$ cat config.mk
export PLATFORM = ihp-sg13g2
export DESIGN_NAME = seq_shift_add_multiplier
export DESIGN_NICKNAME = d
export VERILOG_FILES = /design/src/rtl/seq_shift_add_multiplier.sv
export SDC_FILE = /design/constraint.sdc
export NUM_CORES = 1
export LEC_CHECK = 0
export BUFFER_PORTS_ARGS = -buffer_cell sg13g2_buf_2
export CORE_UTILIZATION = 56
export CTS_CLUSTER_DIAMETER = 200
export DETAILED_ROUTE_END_ITERATION = 10
export PLACE_DENSITY_LB_ADDON = 0.15
export SETUP_SLACK_MARGIN = 0.15
export SLEW_MARGIN = 20
export SYNTH_ARGS = -nofsm -noshare
export SYNTH_HDL_FRONTEND = slang
export SYNTH_SLANG_ARGS = --single-unit
$ cat constraint.sdc
create_clock -name clk -period 2.3 [get_ports clk]
set_input_delay 0.46 -clock clk [delete_from_list [all_inputs] [get_ports clk]]
set_output_delay 0.46 -clock clk [all_outputs]
set_load 0.005 [all_outputs]
$ cat src/rtl/seq_shift_add_multiplier.sv
// Sequential shift-and-add multiplier producing a 2*WIDTH product from two
// WIDTH-bit operands. It handles one multiplier bit per cycle and stops early
// once no set multiplier bits remain. Signed mode multiplies the operand
// magnitudes and then negates the result when the operand signs differ.
module seq_shift_add_multiplier #(
    parameter int WIDTH     = 16,
    parameter int SIGNED_EN = 1
) (
    input  logic                 clk,
    input  logic                 rst_n,
    input  logic                 start,
    input  logic                 signed_mode,
    input  logic [WIDTH-1:0]     a,
    input  logic [WIDTH-1:0]     b,
    output logic                 busy,
    output logic                 done,
    output logic [2*WIDTH-1:0]   product
);

    localparam int                CNT_W    = $clog2(WIDTH);
    localparam logic [CNT_W-1:0]  CNT_LAST = CNT_W'(WIDTH - 1);
    localparam logic [CNT_W-1:0]  CNT_ONE  = CNT_W'(1);
    localparam logic              SEN      = (SIGNED_EN != 0);

    typedef enum logic [1:0] {
        ST_IDLE = 2'd0,
        ST_CALC = 2'd1,
        ST_DONE = 2'd2
    } state_t;

    state_t               state_r;
    state_t               state_s;

    logic [2*WIDTH-1:0]   acc_r;
    logic [2*WIDTH-1:0]   mcand_r;
    logic [WIDTH-1:0]     mult_r;
    logic [CNT_W-1:0]     cnt_r;
    logic                 sign_r;
    logic [2*WIDTH-1:0]   product_r;
    logic                 busy_r;
    logic                 done_r;

    logic                 smode_s;
    logic                 neg_a_s;
    logic                 neg_b_s;
    logic [WIDTH-1:0]     abs_a_s;
    logic [WIDTH-1:0]     abs_b_s;
    logic [2*WIDTH-1:0]   acc_sum_s;
    logic [WIDTH-1:0]     mult_shift_s;
    logic                 last_iter_s;
    logic [2*WIDTH-1:0]   result_s;
    logic                 busy_s;
    logic                 done_s;

    // Operand magnitudes, the partial-product step and the sign-corrected result
    always_comb begin
        smode_s = SEN & signed_mode;
        neg_a_s = smode_s & a[WIDTH-1];
        neg_b_s = smode_s & b[WIDTH-1];
        if (neg_a_s) begin
            abs_a_s = -a;
        end else begin
            abs_a_s = a;
        end
        if (neg_b_s) begin
            abs_b_s = -b;
        end else begin
            abs_b_s = b;
        end
        if (mult_r[0]) begin
            acc_sum_s = acc_r + mcand_r;
        end else begin
            acc_sum_s = acc_r;
        end
        mult_shift_s = mult_r >> 1;
        last_iter_s  = (mult_shift_s == {WIDTH{1'b0}}) || (cnt_r == CNT_LAST);
        if (sign_r) begin
            result_s = -acc_sum_s;
        end else begin
            result_s = acc_sum_s;
        end
    end

    // State register
    always_ff @(posedge clk or negedge rst_n) begin
        if (!rst_n) begin
            state_r <= ST_IDLE;
        end else begin
            state_r <= state_s;
        end
    end

    // Next-state logic: a zero multiplier skips CALC entirely
    always_comb begin
        state_s = state_r;
        case (state_r)
            ST_IDLE: begin
                if (start) begin
                    if (abs_b_s == {WIDTH{1'b0}}) begin
                        state_s = ST_DONE;
                    end else begin
                        state_s = ST_CALC;
                    end
                end else begin
                    state_s = ST_IDLE;
                end
            end
            ST_CALC: begin
                if (last_iter_s) begin
                    state_s = ST_DONE;
                end else begin
                    state_s = ST_CALC;
                end
            end
            ST_DONE: state_s = ST_IDLE;
            default: state_s = ST_IDLE;
        endcase
    end

    // Output decode from the next state so that busy and done can be registered
    always_comb begin
        busy_s = (state_s != ST_IDLE);
        done_s = (state_s == ST_DONE);
    end

    // Registered handshake outputs
    always_ff @(posedge clk or negedge rst_n) begin
        if (!rst_n) begin
            busy_r <= 1'b0;
            done_r <= 1'b0;
        end else begin
            busy_r <= busy_s;
            done_r <= done_s;
        end
    end

    // Datapath: load operands in IDLE, iterate in CALC, write the product on the way into DONE
    always_ff @(posedge clk or negedge rst_n) begin
        if (!rst_n) begin
            acc_r     <= {(2*WIDTH){1'b0}};
            mcand_r   <= {(2*WIDTH){1'b0}};
            mult_r    <= {WIDTH{1'b0}};
            cnt_r     <= {CNT_W{1'b0}};
            sign_r    <= 1'b0;
            product_r <= {(2*WIDTH){1'b0}};
        end else begin
            case (state_r)
                ST_IDLE: begin
                    if (start) begin
                        acc_r   <= {(2*WIDTH){1'b0}};
                        mcand_r <= {{WIDTH{1'b0}}, abs_a_s};
                        mult_r  <= abs_b_s;
                        cnt_r   <= {CNT_W{1'b0}};
                        sign_r  <= neg_a_s ^ neg_b_s;
                        if (abs_b_s == {WIDTH{1'b0}}) begin
                            product_r <= {(2*WIDTH){1'b0}};
                        end
                    end
                end
                ST_CALC: begin
                    acc_r   <= acc_sum_s;
                    mcand_r <= {mcand_r[2*WIDTH-2:0], 1'b0};
                    mult_r  <= mult_shift_s;
                    cnt_r   <= cnt_r + CNT_ONE;
                    if (last_iter_s) begin
                        product_r <= result_s;
                    end
                end
                default: begin
                end
            endcase
        end
    end

    assign busy    = busy_r;
    assign done    = done_r;
    assign product = product_r;

endmodule

==> results.md, run 1 <==
- The flow ran to the end, but the final reports show violations.
- Cells fill about 73% of the core in the end.
- For this run, global-route usage on Metal2 was measured as around 29%.
- Setup repair after global routing could not meet its margin everywhere.
- On the worst path, the slowest cell contributes a delay of about 0.2 ns.
- After synthesis, the largest family of logic cells by area is simple AND/OR/NAND/NOR gates.
- The yosys synthesis warning count is 1.
- The leakage power figure is between 600 and 700 nW.
- At the worst endpoint, the required time is ~2.5 ns.
- The critical path is of the flop to flop type.
- For this run, the top clock speed supported by timing is roughly 0.37 GHz.
- In this run, synthesis produced a sequential element count of 120.
- The startpoint class of the critical path is a flop.
- The source of the worst hold timing path is product[4].
- 0 antenna diodes ended up in the layout.
- The synthesized-area fraction occupied by xor and xnor cells is about a tenth.
- Leaving out fill and tap cells, the most frequent cells in the layout are 328 x sg13g2_buf_1, 141 x sg13g2_o21ai_1, 127 x sg13g2_nand2_1.
- The final reports fail on fanout limit, setup timing.
- The most critical setup path has its startpoint at acc_r[2].
- The post-DP HPWL is about 29000 um.
- The total non-filler cell area in the finished layout is approximately 22000 um^2.
- The detail route stage leaves a number of antenna-violating nets equal to 0.
- CTS placed an instance of sg13g2_buf_8 at the clock tree root.
- The floorplan step defined a die boundary enclosing approximately 44000 um^2.
- Counting stages on the worst path, the most repeated cell is sg13g2_buf_8.
- The count of hold buffers inserted by post-cts repair is 0.
- After clock tree synthesis, the clock-pin slew on the worst setup and hold paths is 0.02 ns.
- Of the cells placed in the final design, the portion with a size suffix greater than 1 is 16.3%.
- The initial antenna violation count was 0.
- The total DRC errors in the routed layout is 0.
- In this run, CTS created clock tree buffers numbering between 40 and 50.
- The number of cell instances on the worst register-to-register path is 28.
- In this run the count of I/O pins placed on the die edge is 70.
- Across all layers, the routed design uses around 10000 vias.
- Of the total synthesized cell area, the portion taken by AND, OR, NAND and NOR gates is approximately 26%.
- The mapped netlist covers 16900 um^2.
- The average wire per cell in the routed design is around 24 um.
- The detailed-routed wire length on Metal3 is 17200 um.
- Wires add up to around 40000 um.
- The fraction of the mapped netlist area in compound gates is about a fifth.
- The per-instance average area after synthesis is ~14 um^2.
- The max-fanout violation count was 1.
- By area the synthesized netlist is led by sg13g2_dfrbpq_1 35%, sg13g2_o21ai_1 7.6%, sg13g2_xnor2_1 6.1%.
- The number of hold violations in the final report is 0.
- In this run the biggest area consumer among cell types represents a little over a third of the synthesized area.
- The worst setup path is captured at a flop.
- Entering global routing, the biggest net connects 17 pins.
- Along the worst path, the maximum fanout reaches 4.
- After global routing the overflow that remains totals 0.
- At the end of routability-driven placement, the weighted congestion stood at between 0.5 and 0.6.
- For the pin with the worst max-slew slack, the measured transition is between 0.3 and 0.4 ns.
- The source of the worst register-to-register timing path is acc_r[2].
- The sum of negative setup slack is -6.08 ns.
- The total length of routed Metal4 wires is 2640 um.
- The clock period minus worst slack is around 2.7 ns.
- The via count of the first global-routing pass is slightly below 10000.
- The post-synthesis instance total is 1242.
- The total track usage is between 10% and 20%.
- The height of the die is ~210 um.
- The first global-routing pass estimated ~61000 um of wire.
- The net count reported at finish is about 1700.
- The area overhead of the layout relative to synthesis is 27.7%.
- The core area is 29500 um^2.
- The post-synthesis mux area share is 1.40%.
- Summing the sequential cell areas from Yosys gives about a third of the chip area.
- The chip width is about 210 um.
- At the later pin of the worst-skew pair, clock insertion delay measures 0.37 ns.
- The busiest layer in global routing is Metal2.
- The post-detailed-route via-to-cell ratio is 6.21.
- The worst IR drop on VDD is 11.8 mV.
- For the final database, setup skew stands at 0.00816 ns.
- The maximum buffer depth of the clock tree is 3.
- For this run, the leading register cell type out of synthesis is sg13g2_dfrbpq_1.
- The headroom to the max-slew limit is between 80% and 90%.
- Global routing used less than 1% of the available Metal4 tracks.
- After detailed routing, the wire length on Metal2 is approximately 20000 um.
- The clock sink total is 120.
- The number of distinct library cells after synthesis is 38.
- The total number of H-tree levels is 5.
- The post-layout worst setup margin is -0.368 ns.
- Setup violations remaining at the end of the flow were counted as 27.
- sg13g2_dfrbpq_1 takes more of the synthesized area than any other cell.
- The initial utilization of the core area, before any placement, comes to between 50 and 60%.
- The number of search-and-repair iterations in the first detailed-routing pass is 5.
- The number of input and output port buffers inserted is 69.
- The worst endpoint data arrival time is 2.91 ns.
- The max-slew violation total from the final report came to 0.
- The class of the worst hold path is flop to flop.
- The number of inserted filler cells in the final layout is approximately 1400.
- The library cell used most frequently in the layout, excluding fill and tap cells, is sg13g2_buf_1.
- TritonCTS built the clock tree.
- The worst hold path depth is 2.
- The number of nets produced by synthesis is 1278.
- The count of inserted tapcells is 0.
- The Metal3 usage in global routing is 18.7%.
- In this run, the number of DRC markers left after iteration 0 of detailed routing was between 600 and 700.
- The cell type of the slowest stage on the worst timing path is sg13g2_dfrbpq_1.
- Power spread over the standard cell area amounts to 617 nW/um^2.
- The ratio of final minimum period to clock period is 116%.
- Max-cap violations in this run came to 0.
- The cell row count is 45.
- In this run the cell area measured after placement is about 19000 um^2.
-- cells by family (layout without fill, tap and decap cells) --
logic type                after synthesis  after routing
DFF                                   120            120
buffers and inverters                 187            586
AOI/OAI and AO/OA                     318            318
and+or+nand+nor                       489            489
xor gates and xnor gates              115            115
muxes                                  13             13
-- cells in the mapped netlist (all sizes together), types with 18 or more instances --
| cell | number |
|---|---|
| a21o | 34 |
| a22oi | 66 |
| a221oi | 19 |
| nand3 | 49 |
| buf | 121 |
| and2 | 28 |
| a21oi | 58 |
| dfrbpq | 120 |
| o21ai | 141 |
| nor2b | 24 |
| nor4 | 18 |
| nor3 | 36 |
| xor2 | 44 |
| nor2 | 98 |
| inv | 65 |
| nand2b | 18 |
| nand2 | 136 |
| xnor2 | 71 |
| nand4 | 24 |
-- final cells by class --
type,instances,area [um^2],area share [%]
inverters,65,357,1.66
clock inverters,8,43.5,0.202
repair buffers,464,4010,18.6
flip-flops and latches,120,5910,27.4
multi-input cells,935,9750,45.2
clock buffers,49,1500,6.97
-- through the flow --
step	hold slack, ns	total power, W	setup WS [ns]	instances
after floorplan	0.270	0.00794	-0.0717	1242
after global placement	0.272	0.00948	-0.215	1505
after detailed placement	0.276	0.00960	-0.344	1505
after CTS	0.261	0.0127	-0.183	1605
after global routing	0.258	0.0140	-0.498	1641
final	0.279	0.0133	-0.368	1641
-- power breakdown --
part | switching, W | internal (W) | total, W
clock network | 0.000871 | 0.00207 | 0.00294
registers | 0.000530 | 0.00406 | 0.00459
logic | 0.00318 | 0.00260 | 0.00578
total | 0.00458 | 0.00872 | 0.0133
-- timing repair --
action                                 CTS  global route
gates resized for setup                 26            82
setup endpoints to repair               24            41
setup buffers                           43            36
endpoints found under the hold margin    0             0
pin swaps                               39            42
-- state kept, by name, indices dropped and copies added, names as in the netlist --
signal	cells
acc_r	32
busy	1
cnt_r	4
done	1
mcand_r	32
mult_r	16
product	32
sign_r	1
state_r	1
-- worst max-delay path: cells and delay by family (launching register included) --
family                    cells  cell delay, ns
AOI/OAI and AO/OA             3            0.27
DFF                           1            0.20
buffers and inverters        20            1.50
and+or+nand+nor               3            0.32
xor gates and xnor gates      2            0.27
-- worst paths after layout --
path	to	slack (ns)
worst max register to register	product[4]	-0.37
worst max-delay path	product[4]	-0.37
worst min-delay path	product[4]	0.28
max in group asynchronous	acc_r[2]	1.30
min in group asynchronous	mcand_r[22]	0.44
worst min register to register	product[4]	0.28
-- metal layers --
layer	vias to the layer above	share of wire, %
Metal3	396	43
Metal5	-	0
Metal2	4625	50
Metal1	5165	-
Metal4	0	6.6
No activity file was read; power rests on OpenSTA's default activity.
==> inputs of run 2 (changes only) <==
==> constraint.sdc (replaced) <==
create_clock -name clk -period 2.3 [get_ports clk]
set_input_delay 0.23 -clock clk [delete_from_list [all_inputs] [get_ports clk]]
set_output_delay 0.23 -clock clk [all_outputs]
set_load 0.005 [all_outputs]
==> results.md, run 2 (synthesized netlist as in run 1, its figures left out) <==
- The run finished, with violations left.
- The checks that failed: fanout limit, setup timing.
- The worst path uses 111% of the clock period.
- In this run the worst path has a maximum fanout of 4.
- The worst setup path is captured at a flop.
- The worst endpoint data arrival time is about 2.8 ns.
- The longest clock path from root to sink contains 3 buffers.
- The clock sink total is 120.
- For this run, the share of the core covered by cells in the final layout is approximately 72%.
- The detailed router placed 10100 vias in this run.
- The first-pass GRT wire length is 60200 um.
- The worst setup path is of the flop to flop kind.
- Clock-pin slew was measured on the worst setup and hold paths at ~0.02 ns.
- The library cells used most frequently in the layout, excluding fill and tap cells, are 363 x sg13g2_buf_1, 141 x sg13g2_o21ai_1, 131 x sg13g2_nand2_1.
- Headroom to the max-slew limit came out at 88.1%.
- The total global routing overflow is 0.
- The placer's final routability congestion estimate is around 0.54.
- In this run the power density over the cells is approximately 600 nW/um^2.
- Across the run, the number of max-cap violations was 0.
- Summed over all cells, the static leakage comes to 646 nW.
- At the end of the flow, the number of nets in the layout was 1694.
- At the pin with the least slew margin, the transition time is roughly 0.30 ns.
- The core area is a little under 30000 um^2.
- The via count of the first global-routing pass was just under 10000.
- In this run the remaining antenna-violating nets after routing total 0.
- TritonCTS built the clock tree.
- The initial utilization of the core area, before any placement, comes to a little under three fifths.
- The startpoint class of the critical path is a flop.
- The first-iteration detailed-routing DRC count is between 600 and 700.
- Dividing the detail-routed wire length by the instance count gives roughly 23 um.
- The library cell used most frequently in the layout, excluding fill and tap cells, is sg13g2_buf_1.
- The post-layout worst setup margin is -0.259 ns.
- The worst path in the final design needs a cycle of roughly 2.6 ns, including I/O delays and setup.
- The clock reaches the later pin of the worst-skew pair after between 0.3 and 0.4 ns.
- The wire length the detailed router placed on Metal2 is between 15000 and 20000 um.
- The filler-free cell count of the finished design is between 1500 and 2000.
- The cell row count is 45.
- The number of search-and-repair iterations in the first detailed-routing pass is 4.
- After detailed placement, the design holds a cell count of around 1500.
- The full die area is 43600 um^2.
- The slowest stage of the critical path belongs to the cell sg13g2_or4_2.
- The chip width is 209 um.
- The height of the die is around 210 um.
- The root buffer cell chosen for the clock tree is sg13g2_buf_8.
- The post-detailed-route via-to-cell ratio is between 6 and 7.
- The worst-case IR drop observed on VDD is 10.6 mV.
- The total length of routed Metal4 wires is around 1700 um.
- Traced cell by cell, the critical path runs through a22oi_1, buf_2, nor4_2, nor3_2, mux2_1, a221oi_1, and4_1, a21oi_2, or4_2, nor4_2, buf_1, buf_2, nand3_1, o21ai_1, xnor2_1, o21ai_1.
- The final wirelength is approximately 38000 um.
- The number of clock buffers added by TritonCTS is between 40 and 50.
- Pin placement for this block handled 70 I/O pins.
- Summed over all nets, wire length on Metal3 after detailed routing comes to roughly 17000 um.
- The critical path contains buffers and inverters numbering 3 combined.
- The initial antenna violation count is 0.
- The repair_antennas step left the layout with diodes totalling 0.
- At the worst endpoint, the required time is approximately 2.6 ns.
- The number of hold violations in the final report is 0.
- Detailed placement ended at an HPWL of approximately 28000 um.
- On the final layout, the worst clock skew is roughly 0.012 ns.
- The fraction of final layout cells with drive strength greater than 1 is between 10% and 20%.
- Setup repair after global routing could not meet its margin everywhere.
- The number of input and output port buffers inserted is a little under 70.
- The largest single stage delay on the critical path is approximately 0.27 ns.
- The setup slack at placement is -0.308 ns.
- The count of inserted tapcells is 0.
- For this run, design rule violations remaining after detail routing come to 0.
- The family of cells with the greatest summed delay on the critical path is simple AND/OR/NAND/NOR gates.
- The area overhead of the layout relative to synthesis is 26.2%.
- Entering global routing, the biggest net connects 17 pins.
- The max-fanout violation count is 1.
- The max-slew violation total from the final report was 0.
- The H-tree generated during clock tree synthesis spans 5 levels.
- The number of setup violations in the final report is 24.
- The min-delay analysis places its worst path in the category input pin to flop.
- Static timing analysis puts the maximum clock frequency at 0.391 GHz.
- Global routing consumed, over all layers together, 11.6% of the routing resources.
- The top layer reached by signal wires is Metal5.
==> run 2: worst paths after layout <==
kind	from	to	slack [ns]	cells after the start
setup / recovery	mcand_r[1]	product[22]	-0.26	16
hold / removal	b[14]	mult_r[14]	0.09	3
setup reg to reg	mcand_r[1]	product[22]	-0.26	16
hold reg to reg	product[6]	product[6]	0.28	2
max in group asynchronous	rst_n	acc_r[23]	1.47	4
min in group asynchronous	rst_n	acc_r[20]	0.11	1
==> run 2: repair_timing <==
action                                  in CTS  in global routing
resized for setup                           36                 40
hold buffers                                 0                  0
pin swaps                                   51                 40
setup buffers                               71                 13
endpoints found under the setup margin      23                 38
==> run 2: worst register-to-register path, stage by stage, from the launching register on <==
cell and delay [ns]:
sg13g2_dfrbpq_2 0.19, sg13g2_a22oi_1 0.12, sg13g2_buf_2 0.12, sg13g2_nor4_2 0.05, sg13g2_nor3_2 0.13, sg13g2_mux2_1 0.21
sg13g2_a221oi_1 0.17, sg13g2_and4_1 0.21, sg13g2_a21oi_2 0.09, sg13g2_or4_2 0.27, sg13g2_nor4_2 0.20, sg13g2_buf_1 0.11
sg13g2_buf_2 0.08, sg13g2_nand3_1 0.10, sg13g2_o21ai_1 0.13, sg13g2_xnor2_1 0.18, sg13g2_o21ai_1 0.10
==> run 2: routing by layer <==
layer   up-vias  global-route usage [%]
Metal2     4529                    28.2
Metal3      314                    19.1
Metal1     5199                       -
Metal4        8                  0.0511
Metal5        -                       0
==> run 2: metrics by stage <==
stage / total power, W / hold slack [ns] / cell area [um^2] / setup TNS (ns)
finish: 0.0131 / 0.0857 / 21300 / -4.06
global route: 0.0139 / 0.0684 / 21300 / -7.56
CTS: 0.0129 / 0.0706 / 21100 / -1.89
detailed placement: 0.00962 / 0.276 / 18900 / -4.90
global placement: 0.00952 / 0.271 / 18900 / -2.55
floorplan: 0.00794 / 0.270 / 16900 / -0.268
==> run 2: final cells by class <==
cell class | count | area, um^2
Inverter | 65 | 356
Sequential cell | 120 | 5910
Clock inverter | 8 | 43.5
Timing Repair Buffer | 487 | 3810
Multi-Input combinational cell | 935 | 9710
Fill cell | 1419 | 8150
Clock buffer | 49 | 1500
==> run 2: where the power goes <==
part           switching, W  internal (W)
registers          0.000507       0.00406
clock network      0.000844       0.00207
logic               0.00316       0.00248
total               0.00451       0.00861
==> inputs of run 3 (changes only) <==
--- a/config.mk
+++ b/config.mk
@@ -17 +17,2 @@
 export SYNTH_SLANG_ARGS = --single-unit
+export TNS_END_PERCENT = 50
==> constraint.sdc (replaced) <==
create_clock -name clk -period 2.3 [get_ports clk]
set_input_delay 0.345 -clock clk [delete_from_list [all_inputs] [get_ports clk]]
set_output_delay 0.345 -clock clk [all_outputs]
set_load 0.005 [all_outputs]
==> results.md, run 3 (synthesized netlist as in run 1, its figures left out) <==
- For the worst setup path, the data required time is between 2 and 3 ns.
- The leakage power figure is around 660 nW.
- The ratio of final minimum period to clock period is 116%.
- On the final layout, the worst clock skew is between 0.009 and 0.01 ns.
- At the end of the flow, the number of nets in the layout was approximately 1700.
- The first-iteration detailed-routing DRC count is about 600.
- The max-fanout violation count was 1.
- Setup repair after global routing could not meet its margin everywhere.
- The clock period minus worst slack is 2.66 ns.
- In the post-route analysis, the smallest setup slack over all paths is -0.358 ns.
- The via count is approximately 10000.
- The number of search-and-repair iterations in the first detailed-routing pass is 5.
- The full die area is between 40000 and 50000 um^2.
- For this configuration, the core starts out at a cell density of 57.3%.
- The flow ran to the end, but the final reports show violations.
- Summed over all nets, wire length on Metal4 after detailed routing comes to 1970 um.
- Detailed routing placed a total of around 17000 um of wire on Metal3.
- STA classifies the critical path startpoint as a flop.
- The wire length the detailed router placed on Metal2 is between 15000 and 20000 um.
- The height of the die is 209 um.
- The clock tree synthesis step divided the H-tree into 5 levels.
- The total track usage is between 10% and 20%.
- The tool flagged a number of max-cap violations equal to 0.
- Entering global routing, the biggest net connects 17 pins.
- The final layout contains routed wiring with a total length of 38300 um.
- The library cell used most frequently in the layout, excluding fill and tap cells, is sg13g2_buf_1.
- In this run the worst hold path is classified as input pin to flop.
- Cells with a size suffix above 1 make up a little over an eighth of the layout.
- The final reports fail on fanout limit, setup timing.
- The core region is 29500 um^2.
- The post-DP HPWL is between 20000 and 30000 um.
- The max-slew violation total from the final report is 0.
- The first global-routing pass estimated around 60000 um of wire.
- At the pin with the least slew margin, the transition time is about 0.29 ns.
- Clock-pin slew was measured on the worst setup and hold paths at approximately 0.020 ns.
- Buffers inserted during clock tree synthesis total 49.
- The via count of the first global-routing pass came to between 9000 and 10000.
- In the final timing run, aggregate negative setup slack is -4.01 ns.
- For this run the aggregate overflow at the end of global routing stands at 0.
- STA puts the critical path data arrival time at slightly below 3 ns.
- The cell row count is 45.
- The startpoint-to-endpoint class of the critical path is flop to flop.
- For flop-to-flop paths, the worst setup slack is -0.36 ns.
- The maximum buffer depth of the clock tree is 3.
- Clock tree synthesis found a total of 120 sinks.
- The top achievable clock speed is 0.376 GHz.
- The number of hold violations in the final report is 0.
- The placer's final routability congestion estimate is approximately 0.56.
- After the flow finishes, the layout carries non-filler instances totaling ~1600.
- Summing all multi-input logic gate instances after layout gives ~9700 um^2.
- The count of inserted tapcells is 0.
- The count of boundary I/O pins is 70.
- Dividing the detail-routed wire length by the instance count gives between 20 and 25 um.
- The area growth from synthesis to layout is 24.5%.
- In this run the critical register-to-register path is captured at product[30].
- The source of the worst register-to-register timing path is acc_r[6].
- The power density over cell area is between 600 and 700 nW/um^2.
- The antenna diode instance count is 0.
- The initial antenna violation count is 0.
- The count of antenna-violating nets left after detailed routing is 0.
- The post-detailed-route via-to-cell ratio is between 6 and 7.
- The combined flip-flop and latch cell area is approximately 5900 um^2.
- The largest driver fanout on the critical path is 5.
- The placed instance count is 1519.
- The end of the critical path is product[30].
- The headroom to the max-slew limit is approximately nine tenths.
- The top layer reached by signal wires is Metal5.
- The clock tree from TritonCTS is built.
- The most critical setup path has its startpoint at acc_r[6].
- At the later pin of the worst-skew pair, clock insertion delay measures approximately 0.37 ns.
- The number of cell instances on the worst register-to-register path is 17.
- The total design power is between 0.01 and 0.015 W.
- The chip width is 209 um.
- The number of input and output port buffers inserted is 69.
- In the layout the commonest cells are 332 x sg13g2_buf_1, 141 x sg13g2_o21ai_1, 132 x sg13g2_nand2_1.
- CTS placed an instance of sg13g2_buf_8 at the clock tree root.
- After filler insertion, the fill cell instance count of the layout stands at around 1500.
- The worst IR drop on VDD is just under 20 mV.
- The total DRC errors in the routed layout is 0.
- STA classifies the critical path endpoint as a flop.
- Setup violations remaining at the end of the flow were counted as 19.
==> run 3: worst max-delay path: stages (launching register included) <==
cell	delay (ns)
sg13g2_dfrbpq_2	0.23
sg13g2_buf_8	0.09
sg13g2_nand4_1	0.12
sg13g2_and4_1	0.14
sg13g2_nand3_1	0.07
sg13g2_nand3b_1	0.16
sg13g2_buf_2	0.12
sg13g2_a221oi_1	0.21
sg13g2_nor2_2	0.12
sg13g2_buf_2	0.10
sg13g2_o21ai_1	0.14
sg13g2_mux2_1	0.23
sg13g2_xor2_1	0.11
sg13g2_nand4_1	0.19
sg13g2_nor4_2	0.23
sg13g2_nor2_1	0.08
sg13g2_xor2_1	0.11
sg13g2_o21ai_1	0.09
==> run 3: power by group <==
part / internal [W] / total, W / switching (W)
clock network: 0.00207 / 0.00291 / 0.000846
registers: 0.00405 / 0.00456 / 0.000503
logic: 0.00237 / 0.00548 / 0.00311
==> run 3: worst min path at each step <==
| stage | from | cells after the start | end | slack, ns |
|---|---|---|---|---|
| floorplan | product[14] | 2 | product[14] | 0.27 |
| global placement | product[6] | 2 | product[6] | 0.27 |
| finish | a[15] | 3 | mcand_r[15] | 0.18 |
| CTS | a[15] | 3 | mcand_r[15] | 0.17 |
| global route | a[15] | 3 | mcand_r[15] | 0.19 |
| detailed placement | product[31] | 2 | product[31] | 0.28 |
==> run 3: timing repair <==
item / CTS / global route
cloned: 0 / 0
setup endpoints to repair: 26 / 43
setup buffers: 31 / 17
resized for setup: 22 / 30
hold buffers: 0 / 0
pin swaps: 29 / 57
==> run 3: through the flow <==
step	util (%)	worst slack, ns	area (um^2)	hold WS [ns]
after CTS	70.5	-0.170	20800	0.173
after floorplan	-	-0.0717	16900	0.270
after global routing	71.4	-0.501	21000	0.189
after global placement	64.2	-0.250	18900	0.273
final	71.4	-0.358	21000	0.183
after detailed placement	64.2	-0.348	18900	0.275
==> run 3: area by class of cell <==
class                      instances  share of cell area (%)
multi-input combinational        935                    45.9
sequential                       120                    28.0
timing repair buffer             447                    17.0
clock buffer                      49                    7.15
inverter                          65                    1.69
clock inverter                     8                   0.207
==> run 3: layer usage <==
layer | vias to the layer above | GRT usage, %
Metal1 | 5121 | -
Metal2 | 4533 | 28.5
Metal3 | 355 | 19.0
Metal4 | 7 | 0.215
Metal5 | - | 0
